Note: the PDK is modified. The flow below ran on IHP SG13G2 with a modified .lib file, in which the cells' delays, pin capacitances and power were randomly rescaled. The results are therefore not those of the original IHP SG13G2. The other PDK files (.lef, .gds, wire RC) are unchanged.

==> src/rtl/busrq_responder.sv <==
// busrq_responder: hands the shared bus to an external master on request.
// The block drains any local access, leaves a turnaround gap, and then
// acknowledges. On release it leaves another gap before the local drivers
// are enabled again.
//
// Ports:
//   clk_fpga   - sole clock, rising edge
//   rst_n      - asynchronous active-low reset
//   busrq_n    - external bus request, active low, asynchronous to clk_fpga
//   acc_start  - local master wants to start an access this cycle
//   acc_busy   - a local access is in flight
//   acc_gnt    - local access may start this cycle (combinational)
//   busak_n    - bus acknowledge to the external master, active low
//   bus_oe     - enable for the local address/data/control drivers
//   grant_cnt  - saturating count of grants issued
module busrq_responder #(
    parameter int unsigned TURN_CYCLES = 2
) (
    input  logic       clk_fpga,
    input  logic       rst_n,
    input  logic       busrq_n,
    input  logic       acc_start,
    input  logic       acc_busy,
    output logic       acc_gnt,
    output logic       busak_n,
    output logic       bus_oe,
    output logic [7:0] grant_cnt
);

    localparam int unsigned CNT_W  = 4;
    localparam int unsigned GCNT_W = 8;
    localparam logic [CNT_W-1:0] TURN_LOAD = CNT_W'(TURN_CYCLES - 1);

    typedef enum logic [2:0] {
        ST_OWN,
        ST_DRAIN,
        ST_TURN_OFF,
        ST_GRANTED,
        ST_TURN_ON
    } state_e;

    state_e              state_q, state_d;
    logic [CNT_W-1:0]    cnt_q, cnt_d;
    logic [GCNT_W-1:0]   grant_cnt_q, grant_cnt_d;
    logic                sync1_q, sync1_d;
    logic                sync2_q, sync2_d;
    logic                bus_oe_q, bus_oe_d;
    logic                busak_n_q, busak_n_d;
    logic                rq_s;

    // Two-flop synchronizer for the asynchronous request; idles high.
    assign sync1_d = busrq_n;
    assign sync2_d = sync1_q;
    assign rq_s    = ~sync2_q;

    // A request seen this cycle blocks a new local start in the same cycle.
    assign acc_gnt = acc_start & (state_q == ST_OWN) & ~rq_s;

    // State, counters and registered outputs.
    always_ff @(posedge clk_fpga or negedge rst_n) begin
        if (!rst_n) begin
            state_q     <= ST_OWN;
            cnt_q       <= '0;
            grant_cnt_q <= '0;
            sync1_q     <= 1'b1;
            sync2_q     <= 1'b1;
            bus_oe_q    <= 1'b1;
            busak_n_q   <= 1'b1;
        end else begin
            state_q     <= state_d;
            cnt_q       <= cnt_d;
            grant_cnt_q <= grant_cnt_d;
            sync1_q     <= sync1_d;
            sync2_q     <= sync2_d;
            bus_oe_q    <= bus_oe_d;
            busak_n_q   <= busak_n_d;
        end
    end

    // Next-state logic; outputs are decoded from the next state so they
    // change on the same edge as the state and never overlap.
    always_comb begin
        state_d     = state_q;
        cnt_d       = cnt_q;
        grant_cnt_d = grant_cnt_q;

        unique case (state_q)
            ST_OWN: begin
                if (rq_s) begin
                    state_d = ST_DRAIN;
                end
            end
            ST_DRAIN: begin
                if (!rq_s) begin
                    state_d = ST_OWN;
                end else if (!acc_busy) begin
                    state_d = ST_TURN_OFF;
                    cnt_d   = TURN_LOAD;
                end
            end
            ST_TURN_OFF: begin
                // Fixed-length gap; the request is not re-examined here.
                if (cnt_q == '0) begin
                    state_d = ST_GRANTED;
                    if (grant_cnt_q != '1) begin
                        grant_cnt_d = grant_cnt_q + GCNT_W'(1);
                    end
                end else begin
                    cnt_d = cnt_q - CNT_W'(1);
                end
            end
            ST_GRANTED: begin
                if (!rq_s) begin
                    state_d = ST_TURN_ON;
                    cnt_d   = TURN_LOAD;
                end
            end
            ST_TURN_ON: begin
                // A renewed request cannot shorten the gap.
                if (cnt_q == '0) begin
                    state_d = ST_OWN;
                end else begin
                    cnt_d = cnt_q - CNT_W'(1);
                end
            end
            default: begin
                state_d = ST_OWN;
            end
        endcase

        bus_oe_d  = (state_d == ST_OWN) || (state_d == ST_DRAIN);
        busak_n_d = (state_d != ST_GRANTED);
    end

    assign bus_oe    = bus_oe_q;
    assign busak_n   = busak_n_q;
    assign grant_cnt = grant_cnt_q;

endmodule
==> config.mk <==
export PLATFORM = ihp-sg13g2
export DESIGN_NAME = busrq_responder
export DESIGN_NICKNAME = d
export VERILOG_FILES = /design/src/rtl/busrq_responder.sv
export SDC_FILE = /design/constraint.sdc
export NUM_CORES = 1
export LEC_CHECK = 0
export BUFFER_PORTS_ARGS = -buffer_cell sg13g2_buf_2
export CAP_MARGIN = 20
export CORE_AREA = 20 20 83 86
export DETAILED_ROUTE_END_ITERATION = 8
export DIE_AREA = 0 0 103 106
export GPL_TIMING_DRIVEN = 0
export LIB_FILES = /design/modified/sg13g2_stdcell_typ_1p20V_25C.lib
export PLACE_DENSITY = 0.75
export SLEW_MARGIN = 25
export SYNTH_ARGS = -nofsm -noshare
export SYNTH_HDL_FRONTEND = slang
export SYNTH_SLANG_ARGS = --single-unit
==> constraint.sdc <==
create_clock -name clk_fpga -period 4.1 [get_ports clk_fpga]
set_clock_uncertainty 0.15 [all_clocks]
set_input_delay 0.205 -clock clk_fpga [delete_from_list [all_inputs] [get_ports clk_fpga]]
set_output_delay 0.205 -clock clk_fpga [all_outputs]
set_load 0.005 [all_outputs]
==> ihp-sg13g2_excerpts/config.mk <==
# Excerpt of ihp-sg13g2/config.mk
# A value set with ?= is a default, which the design's own settings replace.
export DONT_USE_CELLS += \
sg13g2_lgcp_1 \
sg13g2_sighold \
sg13g2_slgcp_1 \
sg13g2_dfrbp_2
export CORE_MARGIN ?= 17.5
export PLACE_DENSITY ?= 0.65
export MIN_ROUTING_LAYER    ?= Metal2
export MAX_ROUTING_LAYER    ?= Metal5
==> ihp-sg13g2_excerpts/tech.lef <==
# Excerpt of ihp-sg13g2/lef/sg13g2_tech.lef
LAYER Metal2
  TYPE ROUTING ;
  DIRECTION VERTICAL ;
  PITCH 0.48 ;
  WIDTH 0.20 ;
END Metal2
LAYER Metal3
  TYPE ROUTING ;
  DIRECTION HORIZONTAL ;
  PITCH 0.42 ;
  WIDTH 0.20 ;
END Metal3
LAYER Metal4
  TYPE ROUTING ;
  DIRECTION VERTICAL ;
  PITCH 0.48 ;
  WIDTH 0.20 ;
END Metal4
LAYER Metal5
  TYPE ROUTING ;
  DIRECTION HORIZONTAL ;
  PITCH 0.42 ;
  WIDTH 0.20 ;
END Metal5
# Excerpt of ihp-sg13g2/lef/sg13g2_stdcell.lef
SITE CoreSite
  CLASS CORE ;
  SIZE 0.48 BY 3.78 ;
END CoreSite
==> ihp-sg13g2_excerpts/setRC.tcl <==
# Excerpt of ihp-sg13g2/setRC.tcl
# kohm/um and pF/um, for estimates until the routed wires are extracted.
set_layer_rc -layer Metal2 -resistance 2.53519E-03 -capacitance 1.69121E-04
set_layer_rc -layer Metal3 -resistance 1.54329E-03 -capacitance 1.82832E-04
set_layer_rc -layer Metal4 -resistance 6.31424E-04 -capacitance 1.66454E-04
set_layer_rc -layer Metal5 -resistance 6.84051E-04 -capacitance 8.57431E-05
set_wire_rc -signal -resistance 2.07259E-03 -capacitance 1.73072E-04
set_wire_rc -clock -resistance 2.48603E-03 -capacitance 1.44812E-04
==> ihp-sg13g2_excerpts/modified/cells.lib <==
/* modified .lib: these are not the original PDK's values */
/* An excerpt, not the whole library; the values are the modified ones that the flow read. Cells:
   for some kinds of gate, the type with the most instances after synthesis of the first run. Some
   cells of the worst setup path after synthesis of the first run are included. Some of that path's
   arcs have their delay table, with only the index points near the path's slews and loads. Of an
   arc's conditions, only those that set its delay on the path are kept. The other tables are
   samples, cut to their first index points. Everything else is left out. */
/* /design/modified/sg13g2_stdcell_typ_1p20V_25C.lib (modified) */
library (sg13g2_stdcell_typ_1p20V_25C) {
  delay_model : table_lookup;
  capacitive_load_unit (1,pf);
  leakage_power_unit : "1pW";
  time_unit : "1ns";
  voltage_unit : "1V";
  nom_voltage : 1.2;
  power_lut_template (POWER_7x7ds1) {
    variable_1 : input_transition_time;
    variable_2 : total_output_net_capacitance;
  }
  lu_table_template (TIMING_DELAY_7x7ds1) {
    variable_1 : input_net_transition;
    variable_2 : total_output_net_capacitance;
  }
  power_lut_template (passive_POWER_7x1ds1) {
    variable_1 : input_transition_time;
  }
  cell (sg13g2_a21o_1) {
    area : 12.7008;
    cell_leakage_power : 106.058;
    pin (X) {
      direction : "output";
      function : "((A1*A2)+B1)";
      timing () {
        related_pin : "A1";
        timing_sense : positive_unate;
        timing_type : combinational;
        cell_rise (TIMING_DELAY_7x7ds1) {
          index_1 ("0.0186, 0.0966");
          index_2 ("0.001, 0.0234");
          values ( \
            "0.109845, 0.205986", \
            "0.158634, 0.254944" \
          );
        }
      }
    }
    pin (A1) {
      direction : "input";
      capacitance : 0.002473;
    }
    pin (A2) {
      direction : "input";
      capacitance : 0.00255468;
    }
    pin (B1) {
      direction : "input";
      capacitance : 0.00239478;
    }
  }
  cell (sg13g2_and3_1) {
    area : 12.7008;
    cell_leakage_power : 118.796;
    pin (X) {
      direction : "output";
      function : "(A*B*C)";
      timing () {
        related_pin : "A";
        timing_sense : positive_unate;
        timing_type : combinational;
        cell_rise (TIMING_DELAY_7x7ds1) {
          index_1 ("0.0186, 0.0966, 0.174");
          index_2 ("0.001, 0.0234");
          values ( \
            "0.111476, 0.20523", \
            "0.150908, 0.245294", \
            "0.179613, 0.275902" \
          );
        }
      }
    }
    pin (A) {
      direction : "input";
      capacitance : 0.00238358;
    }
    pin (B) {
      direction : "input";
      capacitance : 0.00236355;
    }
    pin (C) {
      direction : "input";
      capacitance : 0.00237113;
    }
  }
  cell (sg13g2_dfrbpq_1) {
    area : 48.9888;
    cell_leakage_power : 490.095;
    pin (Q) {
      direction : "output";
      function : "IQ";
      timing () {
        related_pin : "CLK";
        timing_sense : non_unate;
        timing_type : rising_edge;
        cell_fall (TIMING_DELAY_7x7ds1) {
          index_1 ("0.0186, 0.0966, 0.174");
          index_2 ("0.001, 0.0234, 0.039");
          values ( \
            "0.205199, 0.278127, 0.324162", \
            "0.255219, 0.328314, 0.374532", \
            "0.288845, 0.361902, 0.408069" \
          );
        }
      }
    }
    pin (CLK) {
      direction : "input";
      capacitance : 0.00301895;
      internal_power () {
        rise_power (passive_POWER_7x1ds1) {
          index_1 ("0.0186, 0.0966, 0.174");
          values ( \
            "0.0129248, 0.0124728, 0.0125037" \
          );
        }
      }
    }
    pin (D) {
      direction : "input";
      capacitance : 0.00154739;
    }
    pin (RESET_B) {
      direction : "input";
      capacitance : 0.00554446;
    }
    ff (IQ,IQN) {
      clear : "RESET_B'";
      clocked_on : "CLK";
      next_state : "D";
    }
  }
  cell (sg13g2_inv_1) {
    area : 5.4432;
    cell_leakage_power : 50.4026;
    pin (Y) {
      direction : "output";
      function : "!(A)";
      timing () {
        related_pin : "A";
        timing_sense : negative_unate;
        timing_type : combinational;
        cell_rise (TIMING_DELAY_7x7ds1) {
          index_1 ("0.0186, 0.0966, 0.174");
          index_2 ("0.001, 0.0234");
          values ( \
            "0.0304358, 0.125647", \
            "0.0589534, 0.188521", \
            "0.0731998, 0.238324" \
          );
        }
      }
      internal_power () {
        related_pin : "A";
        rise_power (POWER_7x7ds1) {
          index_1 ("0.0186, 0.0966, 0.174");
          index_2 ("0.001, 0.0234");
          values ( \
            "0.00116914, 0.00150345", \
            "0.0011688, 0.00131735", \
            "0.00131008, 0.00127447" \
          );
        }
      }
    }
    pin (A) {
      direction : "input";
      capacitance : 0.00217926;
    }
  }
  cell (sg13g2_mux2_1) {
    area : 18.144;
    cell_leakage_power : 241.412;
    pin (X) {
      direction : "output";
      function : "(!S*A0)+(S*A1)";
      timing () {
        related_pin : "A0";
        timing_sense : positive_unate;
        timing_type : combinational;
        cell_rise (TIMING_DELAY_7x7ds1) {
          index_1 ("0.0186, 0.0966");
          index_2 ("0.001, 0.0234");
          values ( \
            "0.103424, 0.195873", \
            "0.149915, 0.242799" \
          );
        }
      }
    }
    pin (A0) {
      direction : "input";
      capacitance : 0.00241908;
    }
    pin (A1) {
      direction : "input";
      capacitance : 0.00250961;
    }
    pin (S) {
      direction : "input";
      capacitance : 0.00439377;
    }
  }
  cell (sg13g2_nand2b_1) {
    area : 9.072;
    cell_leakage_power : 99.0359;
    pin (Y) {
      direction : "output";
      function : "!(!A_N*B)";
    }
    pin (A_N) {
      direction : "input";
      capacitance : 0.00242155;
    }
    pin (B) {
      direction : "input";
      capacitance : 0.0032674;
    }
  }
  cell (sg13g2_nand3_1) {
    area : 9.072;
    pin (Y) {
      direction : "output";
      function : "!(A*B*C)";
      timing () {
        related_pin : "B";
        timing_sense : negative_unate;
        timing_type : combinational;
        cell_fall (TIMING_DELAY_7x7ds1) {
          index_1 ("0.174, 0.3294");
          index_2 ("0.001, 0.0234, 0.039");
          values ( \
            "0.159121, 0.420108, 0.577026", \
            "0.197244, 0.50907, 0.678171" \
          );
        }
      }
    }
    pin (A) {
      direction : "input";
      capacitance : 0.00311015;
    }
    pin (B) {
      direction : "input";
      capacitance : 0.00325025;
    }
    pin (C) {
      direction : "input";
      capacitance : 0.0032175;
    }
  }
  cell (sg13g2_nor2_1) {
    area : 7.2576;
    cell_leakage_power : 72.1434;
    pin (Y) {
      direction : "output";
      function : "!(A+B)";
      internal_power () {
        related_pin : "B";
        rise_power (POWER_7x7ds1) {
          index_1 ("0.0186, 0.0966, 0.174");
          index_2 ("0.001, 0.0234, 0.039");
          values ( \
            "0.00143851, 0.00170757, 0.00170918", \
            "0.00138479, 0.00154445, 0.00156732", \
            "0.00148402, 0.00153021, 0.00154247" \
          );
        }
      }
    }
    pin (A) {
      direction : "input";
      capacitance : 0.00243254;
    }
    pin (B) {
      direction : "input";
      capacitance : 0.00233525;
    }
  }
  cell (sg13g2_nor4_2) {
    area : 21.7728;
    pin (Y) {
      direction : "output";
      function : "!(A+B+C+D)";
      timing () {
        related_pin : "B";
        timing_sense : negative_unate;
        timing_type : combinational;
        cell_rise (TIMING_DELAY_7x7ds1) {
          index_1 ("0.3294, 0.6408");
          index_2 ("0.001, 0.0468");
          values ( \
            "0.206952, 0.567982", \
            "0.240168, 0.654667" \
          );
        }
      }
    }
    pin (A) {
      direction : "input";
      capacitance : 0.0046071;
    }
    pin (B) {
      direction : "input";
      capacitance : 0.00457373;
    }
    pin (C) {
      direction : "input";
      capacitance : 0.00453765;
    }
    pin (D) {
      direction : "input";
      capacitance : 0.00442718;
    }
  }
  cell (sg13g2_o21ai_1) {
    area : 9.072;
    cell_leakage_power : 105.111;
    pin (Y) {
      direction : "output";
      function : "!((A1+A2)*B1)";
      timing () {
        related_pin : "A1";
        timing_sense : negative_unate;
        timing_type : combinational;
        cell_rise (TIMING_DELAY_7x7ds1) {
          index_1 ("0.0186, 0.0966, 0.174");
          index_2 ("0.001, 0.0234");
          values ( \
            "0.124325, 0.415946", \
            "0.177348, 0.47622", \
            "0.211824, 0.527803" \
          );
        }
      }
    }
    pin (A1) {
      direction : "input";
      capacitance : 0.00289953;
    }
    pin (A2) {
      direction : "input";
      capacitance : 0.00287292;
    }
    pin (B1) {
      direction : "input";
      capacitance : 0.00276028;
    }
  }
  cell (sg13g2_or2_1) {
    area : 9.072;
    cell_leakage_power : 102.257;
    pin (X) {
      direction : "output";
      function : "(A+B)";
      timing () {
        related_pin : "A";
        timing_sense : positive_unate;
        timing_type : combinational;
        cell_rise (TIMING_DELAY_7x7ds1) {
          index_1 ("0.0186, 0.0966, 0.174");
          index_2 ("0.001, 0.0234");
          values ( \
            "0.0862411, 0.187182", \
            "0.143102, 0.244843", \
            "0.17977, 0.282842" \
          );
        }
      }
    }
    pin (A) {
      direction : "input";
      capacitance : 0.0025675;
    }
    pin (B) {
      direction : "input";
      capacitance : 0.002389;
    }
  }
  cell (sg13g2_xnor2_1) {
    area : 14.5152;
    cell_leakage_power : 216.191;
    pin (Y) {
      direction : "output";
      function : "!(A^B)";
    }
    pin (A) {
      direction : "input";
      capacitance : 0.00460987;
    }
    pin (B) {
      direction : "input";
      capacitance : 0.00417241;
    }
  }
  cell (sg13g2_xor2_1) {
    area : 14.5152;
    pin (X) {
      direction : "output";
      function : "(A^B)";
      timing () {
        related_pin : "B";
        timing_sense : positive_unate;
        timing_type : combinational;
        when : "!A";
        cell_rise (TIMING_DELAY_7x7ds1) {
          index_1 ("0.0186, 0.0966, 0.174, 0.3294");
          index_2 ("0.001, 0.0234, 0.039");
          values ( \
            "0.123517, 0.335523, 0.482158", \
            "0.17519, 0.390779, 0.538657", \
            "0.210322, 0.426037, 0.573896", \
            "0.262192, 0.478436, 0.626649" \
          );
        }
      }
    }
    pin (A) {
      direction : "input";
      capacitance : 0.00471112;
    }
    pin (B) {
      direction : "input";
      capacitance : 0.0042112;
    }
  }
}
(results with the modified .lib)
-- Word level (Yosys, flattened, before mapping)
Index checks and enable logic that the tools add are counted.
- latch bits: 0
- register bits after elaboration: 19
- output and inout port bits: 11
- memory bits (writable): 0
- bits in read-only memories: 0
- input port bits: 5
- memories: 0
- logic and storage cells: 42
- eq/ne operators: 11
- divide/modulo/power cells: 0
- reduce and logical (&&, ||, !) cells: 8
- order comparisons: 0
- add/sub/neg operators: 2
- muxes and demuxes: 12
- multiply operators: 0
- bitwise logic cells: 2
- shift-type cells: 0
- operators with widths (operator ; count):
    2-to-1 mux 3 bit ; 6
    2-to-1 mux 4 bit ; 4
    one-hot mux 3 bit (5 select lines) ; 1
    one-hot mux 4 bit (3 select lines) ; 1
    adder 8 x 1 -> 8 bit, second input constant ; 1
    != test 2 bit, second input constant ; 4
    != test 8 bit, second input constant ; 1
    == test 3 x 1 -> 1 bit, second input constant ; 2
    == test 3 x 2 -> 1 bit, second input constant ; 2
    logical NOT 3 bit ; 2
    AND reduction 5 bit ; 1
    logical NOT 4 bit ; 1
    subtractor 4 x 1 -> 4 bit, second input constant ; 1
    == test 3 bit, second input constant ; 1
    != test 3 x 2 -> 1 bit, second input constant ; 1
    AND reduction 3 bit ; 1
    nonzero test 3 bit ; 1
    bitwise AND 1 bit ; 2
    OR reduction 2 bit ; 1
    logical OR 1 bit ; 1

-- Logic depth before layout (Yosys ltp)
Gate-level depths: netlist of the first run.
- depth after elaboration: 5
- depth in mapped cells: 4

-- Worst setup path after synthesis of the first run
OpenSTA, ideal clock, no wires.
- path type: reg2reg
- start point: register cnt_q[0]
- end point: register grant_cnt_q[3], in the netlist grant_cnt[3]
- cell stages (with the launch flop): 5
- required time: 3.772 ns
- clock period less this slack: 1.651 ns
- arrival time: 1.323 ns
- path slack: 2.449 ns
- cell sequence: dfrbpq_1 nor4_2 nand3_1 nor4_2 xor2_1
- longest elaborated chain between the ends: 2
- RTL lines (what ; line ; source):
    start: declaration ; 43 ; logic [CNT_W-1:0] cnt_q, cnt_d;
    start signal: assignment ; 71 ; cnt_q <= cnt_d;
    logical NOT 4 bit ; 103 ; if (cnt_q == '0) begin
    AND reduction 3 bit (no line) ; - ;
    end signal: assignment ; 72 ; grant_cnt_q <= grant_cnt_d;
    end: declaration ; 44 ; logic [GCNT_W-1:0] grant_cnt_q, grant_cnt_d;
No other way between the ends.
A chain may end at the register's enable or synchronous reset.

-- Final worst setup path of the first run
Same ends and word-level chain as after synthesis.

-- The excerpt's cells in the synthesized netlist of the first run
- cells by type (cell ; count ; area (sq um)):
    dfrbpq_1 ; 19 ; 930.8
    inv_1 ; 13 ; 70.8
    nor2_1 ; 8 ; 58.1
    xnor2_1 ; 4 ; 58.1
    nand2b_1 ; 4 ; 36.3
    a21o_1 ; 3 ; 38.1
    o21ai_1 ; 3 ; 27.2
    or2_1 ; 3 ; 27.2
    nor4_2 ; 2 ; 43.5
    mux2_1 ; 2 ; 36.3
    xor2_1 ; 2 ; 29.0
    and3_1 ; 1 ; 12.7
    nand3_1 ; 1 ; 9.1
    types not in the excerpt (10) ; 26 ; 261.2
    total ; 91 ; 1638.3

-- Slew, load and delay along the worst setup path after synthesis of the first run
OpenSTA, ideal clock, no wires.
- path type: reg2reg
- clock arrival at the launching flip-flop: 0.0000 ns
- arc by arc (cell ; pins ; transitions ; slew at the input (ns) ; load capacitance (pF) ; arc delay (ns) ; arrival at the output (ns)):
    dfrbpq_1 ; CLK to Q ; rise to fall ; 0.0000 ; 0.0157 ; 0.2411 ; 0.2411
    nor4_2 ; A to Y ; fall to rise ; 0.0753 ; 0.0116 ; 0.2338 ; 0.4749
    nand3_1 ; B to Y ; rise to fall ; 0.1939 ; 0.0214 ; 0.4077 ; 0.8826
    nor4_2 ; B to Y ; fall to rise ; 0.3452 ; 0.0043 ; 0.2347 ; 1.1172
    xor2_1 ; B to X ; rise to rise ; 0.1516 ; 0.0015 ; 0.2053 ; 1.3226
- arrival time: 1.3226 ns
- required time: 3.7718 ns
- path slack: 2.4492 ns

(results with the modified .lib)
==> impl_metrics.toml, run 1 <==
[detailed_routing]
vias = 672
drtAntennaViolNets = 0
dr.first_iter.drc_count = 41
route.detailed.drc = 0
via_per_inst = 5.69
detail_route.first_pass.iterations = 3
wl_per_cell_um = 21.7
wl_mm = 2.56

[sta]
hold_viol = 0
rsz0062_at_grt = "false"
drv_fanout = 0
fin_crit_ns = 1.96
maxSlewViolCount = 0
fmax_mhz = 511
holdWs_ns = 0.113
finalSetupViolations = 0
finalCritPeriodShare_pct = 47.7
worst_pin_slew_ns = 0.483
maxSlewHeadroom_pct = 80.7
fin_setup_tns_ns = 0

[worst_setup_path]
cp_max_fo = 7
crit_top_cell = "nor4_2"
rrSetupSlack_ns = 2.14
cp-start-kind = "flip-flop"
crit_type = "flip-flop to flip-flop"
crit_path_top_delay_cell = "nand3_1"
timing.rr.end = "grant_cnt[3]$_DFFE_PN0P_"
path_cells = "nor4_2 > nand3_1 > nor4_2 > xor2_1"
endpoint_kind = "flip-flop"
cp_data_required_time_ns = 3.98
slowest_delay_ns = 0.54
crit_arrival_ns = 1.84
crit_path_start = "cnt_q[0]$_DFFE_PN0P_"
reg2reg_from = "cnt_q[0]$_DFFE_PN0P_"
r2r_cells = 4

[global_route]
antenna_found_initial = 0
track_usage_pct = 3.45
grt_overflow = 0
first_global_vias = 665
grt_max_degree = 9
grt_pass1_wl_mm = 4.01

[final_layout]
syn2layout_area_growth_pct = 14.8
fin_nets = 124
layout-drive-gt1-share_pct = 21.2
final_cells = 118
n_antenna_cell = 0

[synthesis]
synth_top_area_cell = "dfrbpq_1"
synth_area_leaders = "dfrbpq_1 57%, inv_1 4.3%, nor2_1 3.5%"
postSynthCellCount = 91
synthDominantCellAreaShare_pct = 56.8
synth_warnings = 1
synthDistinctLibCells = 23
syn_avg_cell_area_um2 = 18.0
synthesis.nets = 96
ys_seq_elements = 19
synth-seq-area-share_pct = 56.8
netlist_area_um2 = 1640

[clock_tree]
path_clk_slew_ns = 0.07
cts.sinks = 19
cts-root-buf = "buf_2"
clock_latency_ns = 0.21
clockBufferDepth = 2
cts_setup_buffers = 0
cts_tree = "built"
tritoncts.num_buffers = 5
cts-htree-levels = 2

[floorplan]
die_height_um = 106
core-area_um2 = 3770
tap_cells = 0
ios = 16
dieWidth_um = 103
num_rows = 16
start_util_pct = 43.4
die_area_um2 = 10900

[min_path]
min_from = "sync1_q$_DFF_PN1_"
hold_class = "flip-flop to flip-flop"
hold_path_end = "sync2_q$_DFF_PN1_"
whs_path_depth = 0

[run_status]
outcome = "finished, final reports clean"

[run]
cap_violations = 0

[power]
peakVddDrop_mv = 1.69
leakage_nw = 86.0
p_per_area_nw_per_um2 = 314

[placed_design]
placedCellCount = 111
gp_congestion = 0.469
portBuffers = 15
place_hpwl_mm = 2.01
-- cell usage after synthesis, drive strengths merged --
| cell | instances |
|---|---|
| mux2 | 3 |
| a221oi | 1 |
| dfrbpq | 19 |
| a22oi | 3 |
| nand4 | 1 |
| xnor2 | 4 |
| a21o | 3 |
| nand3 | 1 |
| nor4 | 3 |
| nand2b | 4 |
| and3 | 1 |
| or2 | 3 |
| xor2 | 2 |
| nor2 | 8 |
| nor2b | 5 |
| inv | 13 |
| a21oi | 3 |
| nand2 | 4 |
| o21ai | 3 |
| nor3 | 7 |
-- area by class of cell --
type	count	area [µm²]
multi-input combinational	59	637
clock buffer	6	54.4
fill	213	1890
inverter	13	70.8
sequential	19	931
timing repair buffer	21	189
-- state kept, by name, indices dropped and copies added (netlist names) --
name / flops
cnt_q: 4
bus_oe: 1
state_q: 3
sync2_q: 1
sync1_q: 1
grant_cnt: 8
busak_n: 1
-- routing by layer --
layer	GRT usage, %	wire [µm]	vias to the layer above
Metal5	0	0	-
Metal2	10.6	1650	295
Metal4	0	8	0
Metal3	4.21	899	4
Metal1	-	-	373
-- worst max path at each step --
stage | to | cells after the start
floorplan | grant_cnt[3]$_DFFE_PN0P_ | 4
detailed placement | grant_cnt[3]$_DFFE_PN0P_ | 4
global placement | grant_cnt[6]$_DFFE_PN0P_ | 4
finish | grant_cnt[3]$_DFFE_PN0P_ | 4
global route | grant_cnt[2]$_DFFE_PN0P_ | 4
CTS | grant_cnt[3]$_DFFE_PN0P_ | 4
-- critical path, delay by kind of cell, from the launching register on --
family        cells  cell delay, ns
flops             1            0.29
xor+xnor          1            0.24
simple gates      3            1.10
-- what timing repair did --
item / 4_1_cts / 5_1_grt
hold buffers: 1 / 0
resized for setup: 0 / 0
endpoints found under the hold margin: 1 / 0
endpoints found under the setup margin: 0 / 0
-- power breakdown --
part           total (W)  internal (W)  switching, W
combinational   0.000130     0.0000634     0.0000662
clock          0.0000699     0.0000280     0.0000419
sequential      0.000391      0.000367     0.0000236
total           0.000590      0.000459      0.000132
-- placed cells by master, fill, tap and decap left out --
master and instances:
nor3_2 1, xnor2_1 4, a21o_1 3, buf_1 5, dlygate4sd3_1 1, mux2_2 1
a21oi_1 3, a221oi_1 1, and3_1 1, nand2b_1 4, nor2_1 8, o21ai_1 3
nor4_1 1, nor4_2 2, buf_2 21, or2_1 3, nand2_1 4, dfrbpq_1 19
xor2_1 2, inv_1 13, nand4_1 1, mux2_1 2, nand3_1 1, nor3_1 6
nor2b_1 5, a22oi_1 3
-- through the flow --
step	power (W)	area (µm²)	worst slack [ns]	util, %
after floorplan	0.000479	1640	2.45	-
after global placement	0.000515	1770	2.21	47.0
after detailed placement	0.000526	1810	2.14	48.0
after CTS	0.000592	1880	2.12	49.9
after global routing	0.000617	1880	1.94	49.9
final	0.000590	1880	2.14	49.9
-- cells by family (layout without fill, tap and decap cells) --
group | count (synthesis) | count (layout) | synth area share (%)
xor+xnor | 6 | 6 | 5.32
mux | 3 | 3 | 3.43
compound gates | 13 | 13 | 8.52
flops | 19 | 19 | 56.8
simple gates | 37 | 37 | 21.6
buf+inv | 13 | 40 | 4.32
(Power assumes the default switching activity.)
==> run 2: changes to the inputs <==
--- a/config.mk
+++ b/config.mk
@@ -12,7 +12,7 @@
 export DIE_AREA = 0 0 103 106
 export GPL_TIMING_DRIVEN = 0
 export LIB_FILES = /design/modified/sg13g2_stdcell_typ_1p20V_25C.lib
-export PLACE_DENSITY = 0.75
+export PLACE_DENSITY = 0.78
 export SLEW_MARGIN = 25
 export SYNTH_ARGS = -nofsm -noshare
 export SYNTH_HDL_FRONTEND = slang
==> constraint.sdc (replaced) <==
create_clock -name clk_fpga -period 1.6 [get_ports clk_fpga]
set_clock_uncertainty 0.15 [all_clocks]
set_input_delay 0.08 -clock clk_fpga [delete_from_list [all_inputs] [get_ports clk_fpga]]
set_output_delay 0.08 -clock clk_fpga [all_outputs]
set_load 0.005 [all_outputs]
(results with the modified .lib)
==> impl_metrics.toml, run 2 (same netlist as run 1, synthesis figures left out) <==
[run_status]
outcome = "complete, but fails checks"
failed_checks = "negative setup slack"

[sta]
finalCritPeriodShare_pct = 100
fmax_mhz = 622
hold_viol = 0
fin_setup_tns_ns = -0.00785
fin_crit_ns = 1.61
fin_ws_ns = -0.00785
maxSlewHeadroom_pct = 89.6
holdWs_ns = 0.0793
rsz0062_at_grt = "true"
finalSetupViolations = 1
maxSlewViolCount = 0
drv_fanout = 0
worst_pin_slew_ns = 0.261

[final_layout]
largest_reg_flops = 8
multi_input_comb_area_um2 = 684
fin_nets = 134
seq_area_um2 = 936
nFillCells = 219
syn2layout_area_growth_pct = 22.8
n_antenna_cell = 0
layout-drive-gt1-share_pct = 29.7
final_cells = 128
fin_util_pct = 53.3
final_common_cell = "buf_2"
final_cell_mix = "24 x buf_2, 16 x dfrbpq_1, 13 x inv_1, 12 x buf_1, 6 x nor2_1"

[worst_setup_path]
cp-start-kind = "flip-flop"
r2r_cells = 6
cp_max_fo = 5
crit_arrival_ns = 1.49
slowest_delay_ns = 0.27
cp_data_required_time_ns = 1.48
rrSetupSlack_ns = -0.008
endpoint_kind = "flip-flop"
crit_type = "flip-flop to flip-flop"
crit_path_top_delay_cell = "dfrbpq_2"
path_cells = "nor4_2 > nand3_1 > buf_2 > buf_1 > nor3_2 > xor2_1"

[floorplan]
num_rows = 16
dieWidth_um = 103
die_area_um2 = 10900
core-area_um2 = 3770
tap_cells = 0
die_height_um = 106
start_util_pct = 43.4
ios = 16

[min_path]
hold_class = "input port to flip-flop"
whs_path_depth = 4

[detailed_routing]
detail_route.first_pass.iterations = 4
dr.first_iter.drc_count = 51
route.detailed.drc = 0
vias = 735
wl_per_cell_um = 23.2
wl_mm = 2.97
via_per_inst = 5.74
drtAntennaViolNets = 0

[power]
p_per_area_nw_per_um2 = 776
leakage_nw = 81.9
peakVddDrop_mv = 4.84

[clock_tree]
cts.sinks = 19
cts-htree-levels = 2
clockBufferDepth = 2
cts_tree = "built"
cts-root-buf = "buf_2"
clock_latency_ns = 0.21
tritoncts.num_buffers = 5
path_clk_slew_ns = 0.07

[global_route]
first_global_vias = 722
track_usage_pct = 3.80
grt_pass1_wl_mm = 4.43
grt_max_degree = 9
antenna_found_initial = 0
grt_overflow = 0

[placed_design]
portBuffers = 15
placedCellCount = 111
gp_congestion = 0.477
place_hpwl_mm = 2.13

[run]
cap_violations = 0
-- run 2: cell types whose count changed in the layout (fill, tap and decap cells not counted), sizes merged --
cell	previous run	this run
buf	26	36
-- run 2: cell type report --
type | instances | area share (%)
sequential | 19 | 46.5
clock buffer | 6 | 2.71
timing repair buffer | 31 | 13.3
inverter | 13 | 3.52
multi-input combinational | 59 | 34.0
-- run 2: through the flow --
stage	setup slack [ns]	instance area, µm²	total power, W
final	-0.00785	2010	0.00156
after global routing	-0.0844	2010	0.00163
after CTS	0.00457	1960	0.00155
after detailed placement	-0.346	1810	0.00135
after global placement	-0.263	1770	0.00131
after floorplan	-0.0275	1640	0.00123
-- run 2: final timing paths --
check                                startpoint                  endpoint
setup / recovery           cnt_q[1]$_DFFE_PN0P_  grant_cnt[1]$_DFFE_PN0P_
hold / removal                         acc_busy      state_q[1]$_DFF_PN0_
setup reg to reg           cnt_q[1]$_DFFE_PN0P_  grant_cnt[1]$_DFFE_PN0P_
hold reg to reg               sync1_q$_DFF_PN1_         sync2_q$_DFF_PN1_
max in group asynchronous                 rst_n  grant_cnt[3]$_DFFE_PN0P_
min in group asynchronous                 rst_n         sync2_q$_DFF_PN1_
-- run 2: repair_timing --
action                                  CTS  global route
hold endpoints to repair                  1             0
gates resized for setup                   5             6
hold buffers                              1             0
endpoints found under the setup margin    9             9
pin swaps                                 6             4
setup buffers                             7             3
-- run 2: worst max-delay path, delay by kind of cell (launching register included) --
family                 cells  cell delay, ns
AND/OR/NAND/NOR            3            0.55
buffers and inverters      2            0.25
XOR/XNOR                   1            0.20
flip-flops                 1            0.27
-- run 2: per-layer routing --
metal | routed length [µm] | vias up | GRT usage, %
Metal5 | 0 | - | 0
Metal4 | 129 | 0 | 0
Metal3 | 1060 | 23 | 5.30
Metal2 | 1780 | 320 | 10.7
Metal1 | - | 392 | -
-- run 2: report_power, final --
| part | internal [W] | total [W] | switching [W] |
|---|---|---|---|
| Combinational | 0.000180 | 0.000379 | 0.000200 |
| Sequential | 0.000949 | 0.00101 | 0.0000570 |
| Clock | 0.0000717 | 0.000177 | 0.000105 |
| Total | 0.00120 | 0.00156 | 0.000361 |
==> run 3: changes to the inputs <==
--- a/config.mk
+++ b/config.mk
@@ -5,6 +5,7 @@
 export SDC_FILE = /design/constraint.sdc
 export NUM_CORES = 1
 export LEC_CHECK = 0
+export ABC_AREA = 1
 export BUFFER_PORTS_ARGS = -buffer_cell sg13g2_buf_2
 export CAP_MARGIN = 20
 export CORE_AREA = 20 20 83 86
@@ -12,7 +13,7 @@
 export DIE_AREA = 0 0 103 106
 export GPL_TIMING_DRIVEN = 0
 export LIB_FILES = /design/modified/sg13g2_stdcell_typ_1p20V_25C.lib
-export PLACE_DENSITY = 0.78
+export PLACE_DENSITY = 0.84
 export SLEW_MARGIN = 25
 export SYNTH_ARGS = -nofsm -noshare
 export SYNTH_HDL_FRONTEND = slang
(results with the modified .lib)
==> impl_metrics.toml, run 3 <==
[synthesis]
synth_comb_area_leader = "simple AND/OR/NAND/NOR gates"
ys_seq_elements = 19
netlist_area_um2 = 1850
postSynthCellCount = 135
synth_compound_area_share_pct = 3.03
synthMuxAreaShare_pct = 0
synthDistinctLibCells = 18
synth_top_area_cell = "dfrbpq_1"
synth_flop_cell = "dfrbpq_1"
synth_area_leaders = "dfrbpq_1 50%, nor2_1 16%, inv_1 7.6%"
synth_most_common_cell = "nor2_1"
synth-seq-area-share_pct = 50.2
synthesis.nets = 140
synth_warnings = 1
synthDominantCellAreaShare_pct = 50.2
syn_avg_cell_area_um2 = 13.7
synth_xor_area_share_pct = 1.57
yosys.area_share.simple_pct = 35.7
synth_top_cells_by_count = "41 x nor2_1, 26 x inv_1, 19 x dfrbpq_1, 13 x nor3_1, 7 x nand2_1"

[global_route]
grt_max_degree = 9
grt_overflow = 0
track_usage_pct = 4.34
grt_pass1_wl_mm = 5.18
antenna_found_initial = 0
first_global_vias = 898

[worst_setup_path]
cp_data_required_time_ns = 1.51
r2r_cells = 8
crit_path_start = "grant_cnt[1]$_DFFE_PN0P_"
timing.rr.end = "grant_cnt[1]$_DFFE_PN0P_"
crit_type = "flip-flop to flip-flop"
crit_arrival_ns = 1.49
crit_end = "grant_cnt[1]$_DFFE_PN0P_"
cp_max_fo = 4
cp-start-kind = "flip-flop"
rrSetupSlack_ns = 0.01
reg2reg_from = "grant_cnt[1]$_DFFE_PN0P_"
endpoint_kind = "flip-flop"

[sta]
worst_pin_slew_ns = 0.263
finalSetupViolations = 0
fin_ws_ns = 0.0144
drv_fanout = 0
fin_setup_tns_ns = 0
hold_viol = 0
fmax_mhz = 631
rsz0062_at_grt = "true"
finalCritPeriodShare_pct = 99.1
maxSlewViolCount = 0
maxSlewHeadroom_pct = 89.5
fin_crit_ns = 1.59

[placed_design]
place_hpwl_mm = 2.40
portBuffers = 15
dpl_cell_area_um2 = 2020
dp_slack_ns = -0.0971
gp_congestion = 0.493

[final_layout]
syn2layout_area_growth_pct = 22.8
final_common_cell = "nor2_1"
seq_area_um2 = 940
largest_reg_flops = 8
multi_input_comb_area_um2 = 798
finalInstanceArea_um2 = 2280
n_antenna_cell = 0
fin_nets = 183
final_cell_mix = "39 x nor2_1, 24 x inv_1, 23 x buf_2, 18 x buf_1, 14 x dfrbpq_1"
nFillCells = 213
layout-drive-gt1-share_pct = 28.8

[detailed_routing]
via_per_inst = 5.38
wl_mm = 3.41
dr.first_iter.drc_count = 43
route.detailed.drc = 0
drtAntennaViolNets = 0
detail_route.first_pass.iterations = 4
vias = 953
wl_per_cell_um = 19.3

[clock_tree]
clockBufferDepth = 2
tritoncts.num_buffers = 5
path_clk_slew_ns = 0.07
cts-htree-levels = 2
clock_latency_ns = 0.21
cts.sinks = 19
cts-root-buf = "buf_2"
cts_tree = "built"

[floorplan]
start_util_pct = 49.1
dieWidth_um = 103
die_area_um2 = 10900
tap_cells = 0
die_height_um = 106
num_rows = 16
core-area_um2 = 3770
ios = 16

[run_status]
outcome = "finished, final reports clean"

[power]
peakVddDrop_mv = 7.78
p_per_area_nw_per_um2 = 848
leakage_nw = 72.2

[min_path]
hold_class = "input port to flip-flop"

[run]
cap_violations = 0
## run 3: changes by cell type in the layout (fill, tap and decap cells not counted), moves of 4 or more
cell,change
buf_1,+6
nand2_2,+5
inv_2,+4
nor3_1,+8
nand2b_1,-4
inv_1,+11
nor2_1,+33
## run 3: routing by layer
metal	routed length, µm	GRT usage [%]	vias up
Metal4	152	0	0
Metal3	1270	5.99	34
Metal2	1990	12.4	411
Metal1	-	-	508
Metal5	0	0	-
## run 3: critical path, stage by stage, from the launching register on
cell,delay (ns)
dfrbpq_2,0.29
nand2_2,0.12
nor3_2,0.20
nand2_2,0.15
nor3_2,0.19
buf_1,0.14
buf_1,0.09
nor3_1,0.04
nor2_1,0.06
## run 3: how the worst min path moves through the flow
| stage | start | endpoint | slack [ns] | cells past startpoint |
|---|---|---|---|---|
| 6_report | acc_busy | state_q[0]$_DFF_PN0_ | 0.07 | 3 |
| 5_1_grt | acc_busy | state_q[0]$_DFF_PN0_ | 0.04 | 3 |
| 4_1_cts | acc_busy | state_q[0]$_DFF_PN0_ | 0.05 | 3 |
| 3_5_place_dp | busrq_n | sync1_q$_DFF_PN1_ | 0.07 | 2 |
| 3_3_place_gp | busrq_n | sync1_q$_DFF_PN1_ | 0.07 | 2 |
| 2_1_floorplan | busrq_n | sync1_q$_DFF_PN1_ | 0.002 | 1 |
## run 3: kinds of logic (layout without fill, tap and decap cells)
family                    count (synthesis)  in the layout
DFF                                      19             19
xor gates and xnor gates                  2              2
buffers and inverters                    30             72
AOI/OAI and AO/OA                         6              6
and+or+nand+nor                          78             78
## run 3: metrics by stage
stage / cells / util, % / total power [W] / hold WS (ns)
after floorplan: 135 / - / 0.00143 / 0.00228
after global placement: 150 / 52.7 / 0.00158 / 0.0674
after detailed placement: 154 / 53.5 / 0.00163 / 0.0671
after CTS: 168 / 57.0 / 0.00183 / 0.0512
after global routing: 177 / 60.3 / 0.00205 / 0.0382
final: 177 / 60.3 / 0.00193 / 0.0659
## run 3: final cells by class
class | count | share of cell area, %
sequential | 19 | 41.3
multi-input combinational | 86 | 35.1
clock buffer | 6 | 2.39
inverter | 30 | 7.97
timing repair buffer | 36 | 13.2
## run 3: timing repair
item,4_1_cts,5_1_grt
hold buffers,1,0
endpoints found under the setup margin,8,12
setup buffers,7,9
resized for setup,2,16
hold endpoints to repair,1,0
pin swaps,4,9
cloned,0,0
## run 3: where the power goes
group          internal [W]  total [W]  switching, W
registers           0.00102    0.00111     0.0000883
clock network     0.0000718   0.000180      0.000108
logic              0.000266   0.000640      0.000374
